**src/rtl/wfifo_pkg.sv**
```systemverilog
// Shared definitions for the SEU-hardened asynchronous FIFO write side.
// Holds pointer geometry, the default data width and the majority voter.
package wfifo_pkg;

    localparam int FIFO_AW = 3;
    localparam int PTR_W   = FIFO_AW + 1;
    localparam int DEF_DW  = 16;

    function automatic logic maj3(input logic a, input logic b, input logic c);
        return (a & b) | (a & c) | (b & c);
    endfunction

endpackage

```
**src/rtl/tmr_vote_reg.sv**
```systemverilog
// Register with async reset; triplicated and majority-voted when
// WFIFO_WR_TMR_EN is defined, otherwise a single flop.
module tmr_vote_reg
    import wfifo_pkg::*;
#(
    parameter int           W       = 1,
    parameter logic [W-1:0] RST_VAL = '0
) (
    input  logic         wclk,
    input  logic         wrst_n,
    input  logic [W-1:0] d,
    output logic [W-1:0] q
);

`ifdef WFIFO_WR_TMR_EN
    logic [W-1:0] r0_q;
    logic [W-1:0] r1_q;
    logic [W-1:0] r2_q;

    // Every copy reloads from d, which is computed from the voted q, so an
    // upset copy is overwritten at the next edge.
    always_ff @(posedge wclk or negedge wrst_n) begin
        if (!wrst_n) begin
            r0_q <= RST_VAL;
            r1_q <= RST_VAL;
            r2_q <= RST_VAL;
        end else begin
            r0_q <= d;
            r1_q <= d;
            r2_q <= d;
        end
    end

    always_comb begin
        q = '0;
        for (int i = 0; i < W; i++) begin
            q[i] = maj3(r0_q[i], r1_q[i], r2_q[i]);
        end
    end
`else
    logic [W-1:0] r_q;

    // NOTE: sequential state uses non-blocking assignments so every flop samples pre-edge values.
    always_ff @(posedge wclk or negedge wrst_n) begin
        if (!wrst_n) begin
            r_q <= RST_VAL;
        end else begin
            r_q <= d;
        end
    end

    assign q = r_q;
`endif

endmodule

```
**src/rtl/wfifo_wr_ctrl_seu.sv**
```systemverilog
// Write-side front end of the 8-deep async FIFO: head+skid buffer, write strobe,
// read-pointer synchroniser, overflow counter. TMR enabled by WFIFO_WR_TMR_EN.
module wfifo_wr_ctrl_seu
    import wfifo_pkg::*;
#(
    parameter int DW           = DEF_DW,
    parameter int CW           = 8,
    parameter int DROP_ON_FULL = 0
) (
    input  logic             wclk,
    input  logic             wrst_n,
    input  logic             in_valid,
    input  logic [DW-1:0]    in_data,
    output logic             in_ready,
    input  logic             wfull,
    input  logic [PTR_W-1:0] rptr,
    output logic [PTR_W-1:0] wq2_rptr,
    output logic             winc,
    output logic [DW-1:0]    wdata,
    output logic [CW-1:0]    ovf_cnt
);

    logic             head_v_d, head_v_q;
    logic [DW-1:0]    head_d_d, head_d_q;
    logic             skid_v_d, skid_v_q;
    logic [DW-1:0]    skid_d_d, skid_d_q;
    logic [PTR_W-1:0] s1_q, s2_q;
    logic [CW-1:0]    ovf_d, ovf_q;
    logic             pop, push;

    tmr_vote_reg #(.W(1))     u_head_v (.wclk(wclk), .wrst_n(wrst_n), .d(head_v_d), .q(head_v_q));
    tmr_vote_reg #(.W(DW))    u_head_d (.wclk(wclk), .wrst_n(wrst_n), .d(head_d_d), .q(head_d_q));
    tmr_vote_reg #(.W(1))     u_skid_v (.wclk(wclk), .wrst_n(wrst_n), .d(skid_v_d), .q(skid_v_q));
    tmr_vote_reg #(.W(DW))    u_skid_d (.wclk(wclk), .wrst_n(wrst_n), .d(skid_d_d), .q(skid_d_q));
    tmr_vote_reg #(.W(CW))    u_ovf    (.wclk(wclk), .wrst_n(wrst_n), .d(ovf_d),    .q(ovf_q));

    // Two-stage synchroniser: stages are wired back to back, nothing in between.
    tmr_vote_reg #(.W(PTR_W)) u_s1     (.wclk(wclk), .wrst_n(wrst_n), .d(rptr),     .q(s1_q));
    tmr_vote_reg #(.W(PTR_W)) u_s2     (.wclk(wclk), .wrst_n(wrst_n), .d(s1_q),     .q(s2_q));

    assign in_ready = (DROP_ON_FULL != 0) ? 1'b1 : ~skid_v_q;
    assign winc     = head_v_q & ~wfull;
    assign wdata    = head_d_q;
    assign wq2_rptr = s2_q;
    assign ovf_cnt  = ovf_q;
    assign pop      = winc;
    assign push     = in_valid & in_ready;

    always_comb begin
        // NOTE: every output of this block is defaulted first so no latch is inferred.
        head_v_d = head_v_q;
        head_d_d = head_d_q;
        skid_v_d = skid_v_q;
        skid_d_d = skid_d_q;
        ovf_d    = ovf_q;

        unique case ({head_v_q, skid_v_q})
            2'b00: begin
                if (push) begin
                    head_v_d = 1'b1;
                    head_d_d = in_data;
                end
            end
            2'b10: begin
                if (pop && push) begin
                    head_d_d = in_data;
                end else if (pop) begin
                    head_v_d = 1'b0;
                end else if (push) begin
                    skid_v_d = 1'b1;
                    skid_d_d = in_data;
                end
            end
            2'b11: begin
                if (pop) begin
                    head_d_d = skid_d_q;
                    if (push) begin
                        skid_d_d = in_data;
                    end else begin
                        skid_v_d = 1'b0;
                    end
                end else if (push) begin
                    // Only reachable in drop mode: the word is lost and counted.
                    if (ovf_q != {CW{1'b1}}) begin
                        ovf_d = ovf_q + CW'(1);
                    end
                end
            end
            default: begin
                // Skid without head is unreachable; promote the skid to stay ordered.
                head_v_d = 1'b1;
                head_d_d = skid_d_q;
                skid_v_d = 1'b0;
            end
        endcase
    end

endmodule

```
**config.mk**
```make
export PLATFORM = asap7
export DESIGN_NAME = wfifo_wr_ctrl_seu
export DESIGN_NICKNAME = d
export VERILOG_FILES = /design/src/rtl/wfifo_pkg.sv /design/src/rtl/tmr_vote_reg.sv /design/src/rtl/wfifo_wr_ctrl_seu.sv
export SDC_FILE = /design/constraint.sdc
export NUM_CORES = 1
export LEC_CHECK = 0
export ABC_AREA = 1
export BUFFER_PORTS_ARGS = -buffer_cell BUFx2_ASAP7_75t_R
export CAP_MARGIN = 5
export CORE_ASPECT_RATIO = 1.25
export CORE_MARGIN = 0.75
export CORE_UTILIZATION = 49
export CORNER = WC
export DETAILED_ROUTE_END_ITERATION = 16
export GPL_ROUTABILITY_DRIVEN = 0
export GPL_TIMING_DRIVEN = 0
export HOLD_SLACK_MARGIN = 6.0
export MAX_ROUTING_LAYER = M5
export PLACE_DENSITY_LB_ADDON = 0.3
export SYNTH_ARGS = -nofsm -noshare
export SYNTH_HDL_FRONTEND = slang
export SYNTH_SLANG_ARGS = --single-unit
```
**constraint.sdc**
```tcl
# times in ps, capacitances in fF
create_clock -name wclk -period 310 [get_ports wclk]
set_input_delay 62 -clock wclk [delete_from_list [all_inputs] [get_ports wclk]]
set_output_delay 62 -clock wclk [all_outputs]
set_load 2 [all_outputs]
```
Yosys cells after proc, flatten, opt, wreduce, memory -nomap -nowiden
Cells that the tools add are included.
Word-level totals
  latch bits: 0
  bits in writable memories: 0
  bits of input ports: 24
  logic and storage cells: 52
  output and inout port bits: 30
  flip-flop bits (word level): 50
  memories kept: 0
  memory bits (read-only): 0
Operators by class
  add/sub/neg operators: 1
  multiply operators: 0
  mux-type cells: 18
  shift operators: 0
  order comparisons: 0
  reduce and logical (&&, ||, !) cells: 8
  divide/modulo/power cells: 0
  eq/ne operators: 11
  bitwise logic cells: 7
Operators with widths (count)
  two-way mux 16 bit: 7
  one-hot mux 16 bit (3 select lines): 1
  one-hot mux 16 bit (2 select lines): 1
  inequality test 2 bit, second input constant: 8
  AND reduction 4 bit: 3
  adder 8 x 1 -> 8 bit, second input constant: 1
  inequality test 8 bit, second input constant: 1
  two-way mux 1 bit: 7
  one-hot mux 1 bit (3 select lines): 2
  AND reduction 6 bit: 1
  inverter 1 bit: 5
  equality test 2 bit, second input constant: 2
  AND reduction 3 bit: 1
  bitwise AND 1 bit: 2
  logical NOT 2 bit: 1
  nonzero test 2 bit: 1
  logical AND 1 bit: 1

Depth between registers and ports, before layout
Gate-level depths: netlist of run 1.
  word-level depth: 6
  mapped depth: 6
  depth with buffers taken out: 4

By module
From an unflattened synthesis of run 1, not the netlist that was laid out.
Unflattened totals
  cells, all modules: 378
  area total of the unflattened synthesis: 50.388 µm²
By module, submodules not included
  wfifo_wr_ctrl_seu: times used 1, cells an instance 271, seq. area each 0.000 µm², area an instance 27.483 µm²
  tmr_vote_reg (u_head_d ...): times used 2, cells an instance 33, seq. area each 6.065 µm², area an instance 7.275 µm²
  tmr_vote_reg (u_s1 ...): times used 2, cells an instance 9, seq. area each 1.516 µm², area an instance 1.852 µm²
  tmr_vote_reg (u_ovf): times used 1, cells an instance 17, seq. area each 3.033 µm², area an instance 3.660 µm²
  tmr_vote_reg (u_head_v ...): times used 2, cells an instance 3, seq. area each 0.379 µm², area an instance 0.496 µm²

Least setup slack after synthesis of run 1
No wires, ideal clock.
  path kind: flip-flop to flip-flop
  from: register u_skid_v.r_q, in the netlist u_skid_v.q
  to: register u_head_d.r_q[0], in the netlist u_head_d.q[0]
  cell stages (with the launch flop): 7
  arrival: 318.5 ps
  path slack: -45.4 ps
  clock period less this slack: 355.4 ps
  buffers on the path: 2
  library setup time: 37.0 ps
  required time: 273.0 ps
  path through: DFFASRHQNx1 BUFx4f INVx2 NOR2x1 BUFx4f OAI21x1 OAI21x1
Between the ends
  cells in the longest elaborated chain, start to end: 5
  elaborated cells on any way between the ends: 11
  classes of those cells: eq/ne (5); mux (1); bitwise (2); reduce/logical (3)
Ends and longest elaborated chain
  start: declaration: line tmr_vote_reg.sv:41  | logic [W-1:0] r_q;
  start signal: assignment: line tmr_vote_reg.sv:46  | r_q <= RST_VAL;
  start signal: assignment: line tmr_vote_reg.sv:48  | r_q <= d;
  inverter 1 bit: line wfifo_wr_ctrl_seu.sv:41  | assign in_ready = (DROP_ON_FULL != 0) ? 1'b1 : ~skid_v_q;
  bitwise AND 1 bit: line wfifo_wr_ctrl_seu.sv:47  | assign push = in_valid & in_ready;
  logical AND 1 bit: line wfifo_wr_ctrl_seu.sv:65  | if (pop && push) begin
  inequality test 2 bit (no line)
  AND reduction 3 bit (no line)
  end signal: assignment: line tmr_vote_reg.sv:46
  end signal: assignment: line tmr_vote_reg.sv:48
  end: declaration: line tmr_vote_reg.sv:41
Several ways; a longest one is shown, not always the timed one.
A chain may end at the register's enable or synchronous reset.

Worst setup path in the final report of run 1
  from: register u_head_v.r_q, in the netlist u_head_v.q
  to: output winc
Between the ends
  cells in the longest elaborated chain, start to end: 1
Ends and longest elaborated chain
  start: declaration: line tmr_vote_reg.sv:41
  start signal: assignment: line tmr_vote_reg.sv:46
  start signal: assignment: line tmr_vote_reg.sv:48
  bitwise AND 1 bit: line wfifo_wr_ctrl_seu.sv:42  | assign winc = head_v_q & ~wfull;
  end: declaration: line wfifo_wr_ctrl_seu.sv:18  | output logic winc,
No other way between the ends.

==> metrics.md, run 1 <==
| Metric | Value |
|---|---|
| Outcome | `finished, violations left` |
| Violated checks | `negative setup slack` |
| Crit share post-route | `106.5%` |
| Die height | `10.55 um` |
| Avg Vias per Cell | `about 5.2` |
| CP endpoint kind | `output pin` |
| M4 routed WL | `42 um` |
| Number of global-route vias before repair | `approximately 2200` |
| Vias | `roughly 2300` |
| Critical path class | `reg2out` |
| Worst setup SP type | `flip-flop` |
| Worst VDD drop | `approximately 0.0023 V` |
| Routed WL | `572 um` |
| Most frequent cells in the layout | `BUFx2, OAI21x1, INVx1` |
| Crit path max fanout | `3` |
| Seq/Total Area, Yosys | `around half` |
| Drt pass-1 iters | `2` |
| Pwr dens | `roughly 7300 nW/um^2` |
| Starting Density | `~50%` |
| Fin. max-slew vios | `0` |
| WL M3 | `slightly below 300 um` |
| Nets | `~400` |
| Port Buffers | `45` |
| DP HPWL | `395.3 um` |
| Fin crit period | `between 300 and 400 ps` |
| HP Class | `in2reg` |
| PnR worst setup slack | `-20.01 ps` |
| Synthesized area | `32.09 um^2` |
| Cell chain of the critical path | `NOR2x1 > BUFx3` |
| Layout area overhead | `40.62%` |
| Placeable Area | `about 64 um^2` |
| Mean area per synthesized cell | `~0.14 um^2` |
| Synth warn | `1` |
| CTS tree | `built` |
| Row count | `33` |
| Largest net degree at the start of global routing | `43` |
| CP arrival | `268 ps` |
| Finish-stage setup viols | `7` |
| First-pass GRT wire length | `953 um` |
| Unique masters post-synth | `14` |
| Worst slew margin | `11.78%` |
| Drc violations | `0` |
| Hold Worst Slack | `between 20 and 25 ps` |
| Skew final | `8.674 ps` |
| CP max-delay cell | `DFFASRHQNx1` |
| Htree depth | `2` |
| CTS clk-pin slew, worst paths | `approximately 60 ps` |
| DRT M2 WL | `around 210 um` |
| CP Data Required Time | `between 200 and 250 ps` |
| Lkg Pwr | `421.8 nW` |
| Mapped Cells | `approximately 230` |
| Tot Pwr | `roughly 0.33 mW` |
| Wire per inst | `approximately 1.3 um` |
| Clk Latency, worst-skew pair | `80 ps` |
| Yosys reg bits | `42` |
| Maximum clock insertion buffer count | `2` |
| Share of layout cells above drive strength 1 | `37.99%` |
| Antenna-violating nets left | `0` |
| Finished Core Util | `70.52%` |
| Most common cell after layout, fill and taps aside | `BUFx2` |
| DP Area | `around 40 um^2` |
| Critical Path Max Stage Delay | `~130 ps` |
| I/O pin total | `54` |
| Maxcap violations | `0` |
| RSZ-0062 raised after global routing | `yes` |
| Iteration-0 DRC Markers | `39` |
| Setup TNS | `-76.67 ps` |
| Die area | `roughly 92 um^2` |
| CTS buffer count | `5` |
| GRT Resource Usage Total | `a little over a tenth` |
| Clk sink count | `42` |
| Peak Freq | `3030 MHz` |
| Ant diodes | `0` |
| Chip width | `just under 9 um` |
| CTS root buffer | `BUFx2` |
| Gr ovfl total | `0` |
| Actual slew at the worst max-slew pin | `approximately 280 ps` |
| Final hold vios | `0` |
| Design area | `45.13 um^2` |
## sequential cells by signal, summed over array words and instances, names as in the netlist
register    flops
u_head_d.q     16
u_skid_d.q     16
u_s1.q          4
u_s2.q          4
u_head_v.q      1
u_skid_v.q      1
## worst max-delay path: cells and delay by family (launching register included)
kind,cells,cell delay [ps]
buffers and inverters,1,33
DFF,1,131
and+or+nand+nor,1,24
## per-layer routing
| metal | vias to the layer above | part of all wire [%] | track usage, % |
|---|---|---|---|
| M1 | 933 | - | - |
| M2 | 1238 | 37 | 17.21 |
| M3 | 104 | 52 | 16.87 |
| M4 | 33 | 7.3 | 2.184 |
| M5 | 0 | 4.0 | 2.928 |
| M6 | 0 | 0 | - |
| M7 | - | 0 | - |
## metrics by stage
step,worst slack (ps),cells
2_1_floorplan,-33.56,275
3_3_place_gp,-63.09,386
3_5_place_dp,-64.78,386
4_1_cts,-20.79,427
5_1_grt,-31.62,445
6_report,-20.01,445
## kinds of logic (layout without fill, tap and decap cells)
logic type	after synthesis	after routing	synth area share, %
AO/OA/AOI/OAI	81	81	29.44
other	2	50	0.2726
flip-flops	42	42	49.61
AND/OR/NAND/NOR	24	24	7.269
buffers and inverters	78	182	13.40
## path summary, 6_finish.rpt
kind | endpoint | slack, ps | from | cells past startpoint
min reg2reg | u_s2.q[3] | 65 | u_s1.q[3] | 1
max reg2reg | u_head_d.q[14] | -10 | u_head_v.q | 5
max in group asynchronous | u_skid_v.q | 215 | wrst_n | 1
min in group asynchronous | u_head_d.q[12] | 32 | wrst_n | 1
min | u_s1.q[1] | 22 | rptr[1] | 3
max | winc | -20 | u_head_v.q | 2
## report_power, final
group	total, mW	switching, mW	internal, mW
registers	0.142	0.0123	0.129
logic	0.130	0.0726	0.0574
clock network	0.0584	0.0405	0.0179
total	0.331	0.125	0.205
## synth_stat cells (all sizes together)
| cell type | n | share of area [%] |
|---|---|---|
| INV | 60 | 8.3 |
| AOI21 | 16 | 5.8 |
| TIEHI | 1 | 0.14 |
| NAND2 | 4 | 1.6 |
| TIELO | 1 | 0.14 |
| NOR2 | 20 | 5.6 |
| DFFASRHQN | 42 | 50 |
| OAI21 | 65 | 24 |
| BUF | 18 | 5.1 |
## cell type report
| class | count | area, um^2 |
|---|---|---|
| tie | 50 | 2.187 |
| tap | 66 | 1.925 |
| clock buffer | 6 | 0.4374 |
| clock inverter | 2 | 0.1604 |
| multi-input combinational | 105 | 11.84 |
| timing repair buffer | 96 | 7.757 |
| buffer | 18 | 2.027 |
| sequential | 42 | 15.92 |
| inverter | 60 | 2.872 |
| fill | 358 | 18.87 |
## timing repair
item,in CTS,in global routing
gates cloned,0,2
setup endpoints to repair,30,50
hold buffers,24,0
pin swaps,4,6
resized for setup,8,34
setup buffers,9,16
endpoints found under the hold margin,30,0
(Power assumes the default switching activity.)
==> run 2, diff against run 1 <==
--- a/config.mk
+++ b/config.mk
@@ -10,7 +10,7 @@
 export CAP_MARGIN = 5
 export CORE_ASPECT_RATIO = 1.25
 export CORE_MARGIN = 0.75
-export CORE_UTILIZATION = 49
+export CORE_UTILIZATION = 53
 export CORNER = WC
 export DETAILED_ROUTE_END_ITERATION = 16
 export GPL_ROUTABILITY_DRIVEN = 0
@@ -20,4 +20,6 @@
 export PLACE_DENSITY_LB_ADDON = 0.3
 export SYNTH_ARGS = -nofsm -noshare
 export SYNTH_HDL_FRONTEND = slang
+export SYNTH_HIERARCHICAL = 1
+export SYNTH_MINIMUM_KEEP_SIZE = 0
 export SYNTH_SLANG_ARGS = --single-unit
==> run 2 against run 1 <==
- the flow still finishes with violations (negative setup slack)
- register-to-register slack worse by 50 ps
- total power is 76% higher
- clock power increased by 47%
- design area grew 48%
- utilization grew 0.41 points
==> metrics.md, run 2 <==
| Metric | Value |
|---|---|
| Crit path max fanout | `5` |
| Clk Latency, worst-skew pair | `between 80 and 90 ps` |
| Worst slew margin | `about 45%` |
| Leading post-synthesis cells by cell area | `DFFASRHQNx1, OAI21x1, INVx3` |
| CP endpoint kind | `flip-flop` |
| RSZ-0062 raised after global routing | `yes` |
| Gr ovfl total | `0` |
| Chip width | `10.22 um` |
| Final hold vios | `0` |
| Die area | `between 100 and 150 um^2` |
| Wire per inst | `around 1.6 um` |
| Fin. max-slew vios | `0` |
| Layout area overhead | `32.18%` |
| HP Class | `in2reg` |
| Placeable Area | `around 94 um^2` |
| Ys flop type | `DFFASRHQNx1` |
| Pwr dens | `~9000 nW/um^2` |
| Share of layout cells above drive strength 1 | `between 40% and 50%` |
| Violated checks | `negative setup slack` |
| Ys async rst share | `between 90% and 100%` |
| Iteration-0 DRC Markers | `39` |
| Unique masters post-synth | `20` |
| CTS clk-pin slew, worst paths | `about 47 ps` |
| Most frequent cells in the layout | `BUFx2, INVx3, DFFASRHQNx1, TIEHIx1, OAI21x1` |
| Worst setup SP type | `flip-flop` |
| I/O pin total | `54` |
| Outcome | `finished, violations left` |
| Starting Density | `a little over half` |
| Fin crit period | `~370 ps` |
| Multi-input logic area | `around 24 um^2` |
| Seq/Total Area, Yosys | `about 38%` |
| Sequential Area | `about 19 um^2` |
| Vias | `between 3000 and 4000` |
| Actual slew at the worst max-slew pin | `between 150 and 200 ps` |
| CTS buffer count | `5` |
| Lkg Pwr | `741.7 nW` |
| Mapped Cells | `378` |
| Fill cell count | `just over 500` |
| Largest net degree at the start of global routing | `27` |
| Die height | `12.40 um` |
| DP HPWL | `a little under 700 um` |
| Maximum clock insertion buffer count | `2` |
| Yosys reg bits | `50` |
| Critical path class | `reg2reg` |
| Post-route insts no fill | `about 610` |
| Synth warn | `39` |
| Yosys top cell area share | `a little under two fifths` |
| Most area-hungry cell type in the Yosys netlist | `DFFASRHQNx1` |
| Skew final | `between 5 and 6 ps` |
| GRT Resource Usage Total | `between 10% and 20%` |
| Htree depth | `2` |
| Port Buffers | `53` |
| Routed WL | `approximately 1000 um` |
| Drt pass-1 iters | `4` |
| First-pass GRT wire length | `approximately 1.6 mm` |
| Cells after DPL | `roughly 560` |
| Maxcap violations | `0` |
| Peak Freq | `roughly 2700 MHz` |
| Worst VDD drop | `~0.0034 V` |
| Clk sink count | `50` |
| Nets | `555` |
| Finish-stage setup viols | `34` |
| Ant diodes | `0` |
| Crit share post-route | `119.4%` |
| Avg Vias per Cell | `~5.8` |
| Antenna-violating nets left | `0` |
| Drc violations | `0` |
| CP Data Required Time | `369 ps` |
| CP arrival | `around 430 ps` |
| Mean area per synthesized cell | `between 0.1 and 0.15 um^2` |
| Row count | `40` |
| Finished Core Util | `between 70% and 80%` |
| PnR worst setup slack | `-60.16 ps` |
| Synth top cells by count | `DFFASRHQNx1, INVx3, OAI21x1` |
| CTS root buffer | `BUFx4` |
| Synthesized area | `just over 50 um^2` |
| CTS tree | `built` |
| Number of global-route vias before repair | `around 3500` |
| Most common cell after layout, fill and taps aside | `BUFx2` |
## run 2: cell types whose count changed in the layout (fill, tap and decap cells not counted), moves of 18 or more
cell / before / now
INVx3: 1 / 50
BUFx2: 97 / 69
BUFx6f: 9 / 37
AND3x1: 0 / 27
OA21x2: 0 / 26
OAI21x1: 65 / 41
NOR2x2: 2 / 23
NAND3x1: 0 / 18
## run 2: layout make-up
type / count / area share, %
Multi-Input combinational cell: 210 / 35.77
Inverter: 89 / 8.209
Clock inverter: 3 / 0.8538
Tie cell: 50 / 3.284
Sequential cell: 50 / 28.46
Timing Repair Buffer: 105 / 14.78
Tap cell: 80 / 3.503
Clock buffer: 5 / 0.7662
Buffer: 20 / 4.378
## run 2: logic make-up (layout without fill, tap and decap cells)
group | after synthesis | count (layout) | share of synthesized area (%)
DFF | 50 | 50 | 37.62
other | 7 | 50 | 0.6076
AOI/OAI and AO/OA | 81 | 81 | 17.88
buffers and inverters | 111 | 222 | 15.19
and+or+nand+nor | 129 | 129 | 28.70
## run 2: worst paths after layout
check | start | slack, ps | to | depth (start not counted)
min reg2reg | u_s1/q[0] | 73 | u_s2/q[0] | 1
min in group asynchronous | wrst_n | 28 | u_head_d/q[12] | 4
min | in_data[7] | 12 | u_skid_d/q[7] | 3
max reg2reg | u_head_v/q | -60 | u_skid_d/q[2] | 7
max | u_head_v/q | -60 | u_skid_d/q[2] | 7
max in group asynchronous | wrst_n | 190 | u_ovf/q[7] | 4
## run 2: report_power, final
part	internal, mW	switching [mW]	total (mW)
Sequential	0.164	0.0216	0.186
Clock	0.0295	0.0562	0.0856
Combinational	0.150	0.160	0.310
## run 2: critical path, cell delays in order, from the launching register on
cell and delay [ps]:
DFFASRHQNx1 100, INVx3 27, BUFx2 44, NAND2x2 37, BUFx6f 37, AND3x1 49
INVx2 26, OAI21x1 21
## run 2: repair_timing
| action | 4_1_cts | 5_1_grt |
|---|---|---|
| cloned | 2 | 1 |
| gates resized for setup | 31 | 49 |
| setup buffers | 24 | 9 |
| setup endpoints to repair | 53 | 59 |
| hold endpoints to repair | 32 | 0 |
| pin swaps | 3 | 0 |
| hold buffers | 15 | 0 |
## run 2: metal layers
layer	global-route usage (%)	vias to the layer above	routed length (um)
M1	-	1397	-
M2	21.66	1950	332
M3	22.74	191	545
M4	2.017	41	84
M5	2.676	0	28
M6	-	0	0
M7	-	-	0
## run 2: metrics by stage
step / setup TNS, ps / worst slack (ps) / instance area, um^2 / power, mW / hold WS (ps)
6_report: -1570 / -60.16 / 66.60 / 0.5821 / 11.59
3_5_place_dp: -2161 / -92.19 / 59.34 / 0.4465 / 68.99
4_1_cts: -1629 / -62.75 / 64.39 / 0.5568 / 7.601
3_3_place_gp: -2064 / -85.95 / 59.01 / 0.4408 / 68.81
5_1_grt: -1978 / -72.29 / 66.60 / 0.6036 / 6.169
2_1_floorplan: -1233 / -59.12 / 52.81 / 0.4005 / 33.75
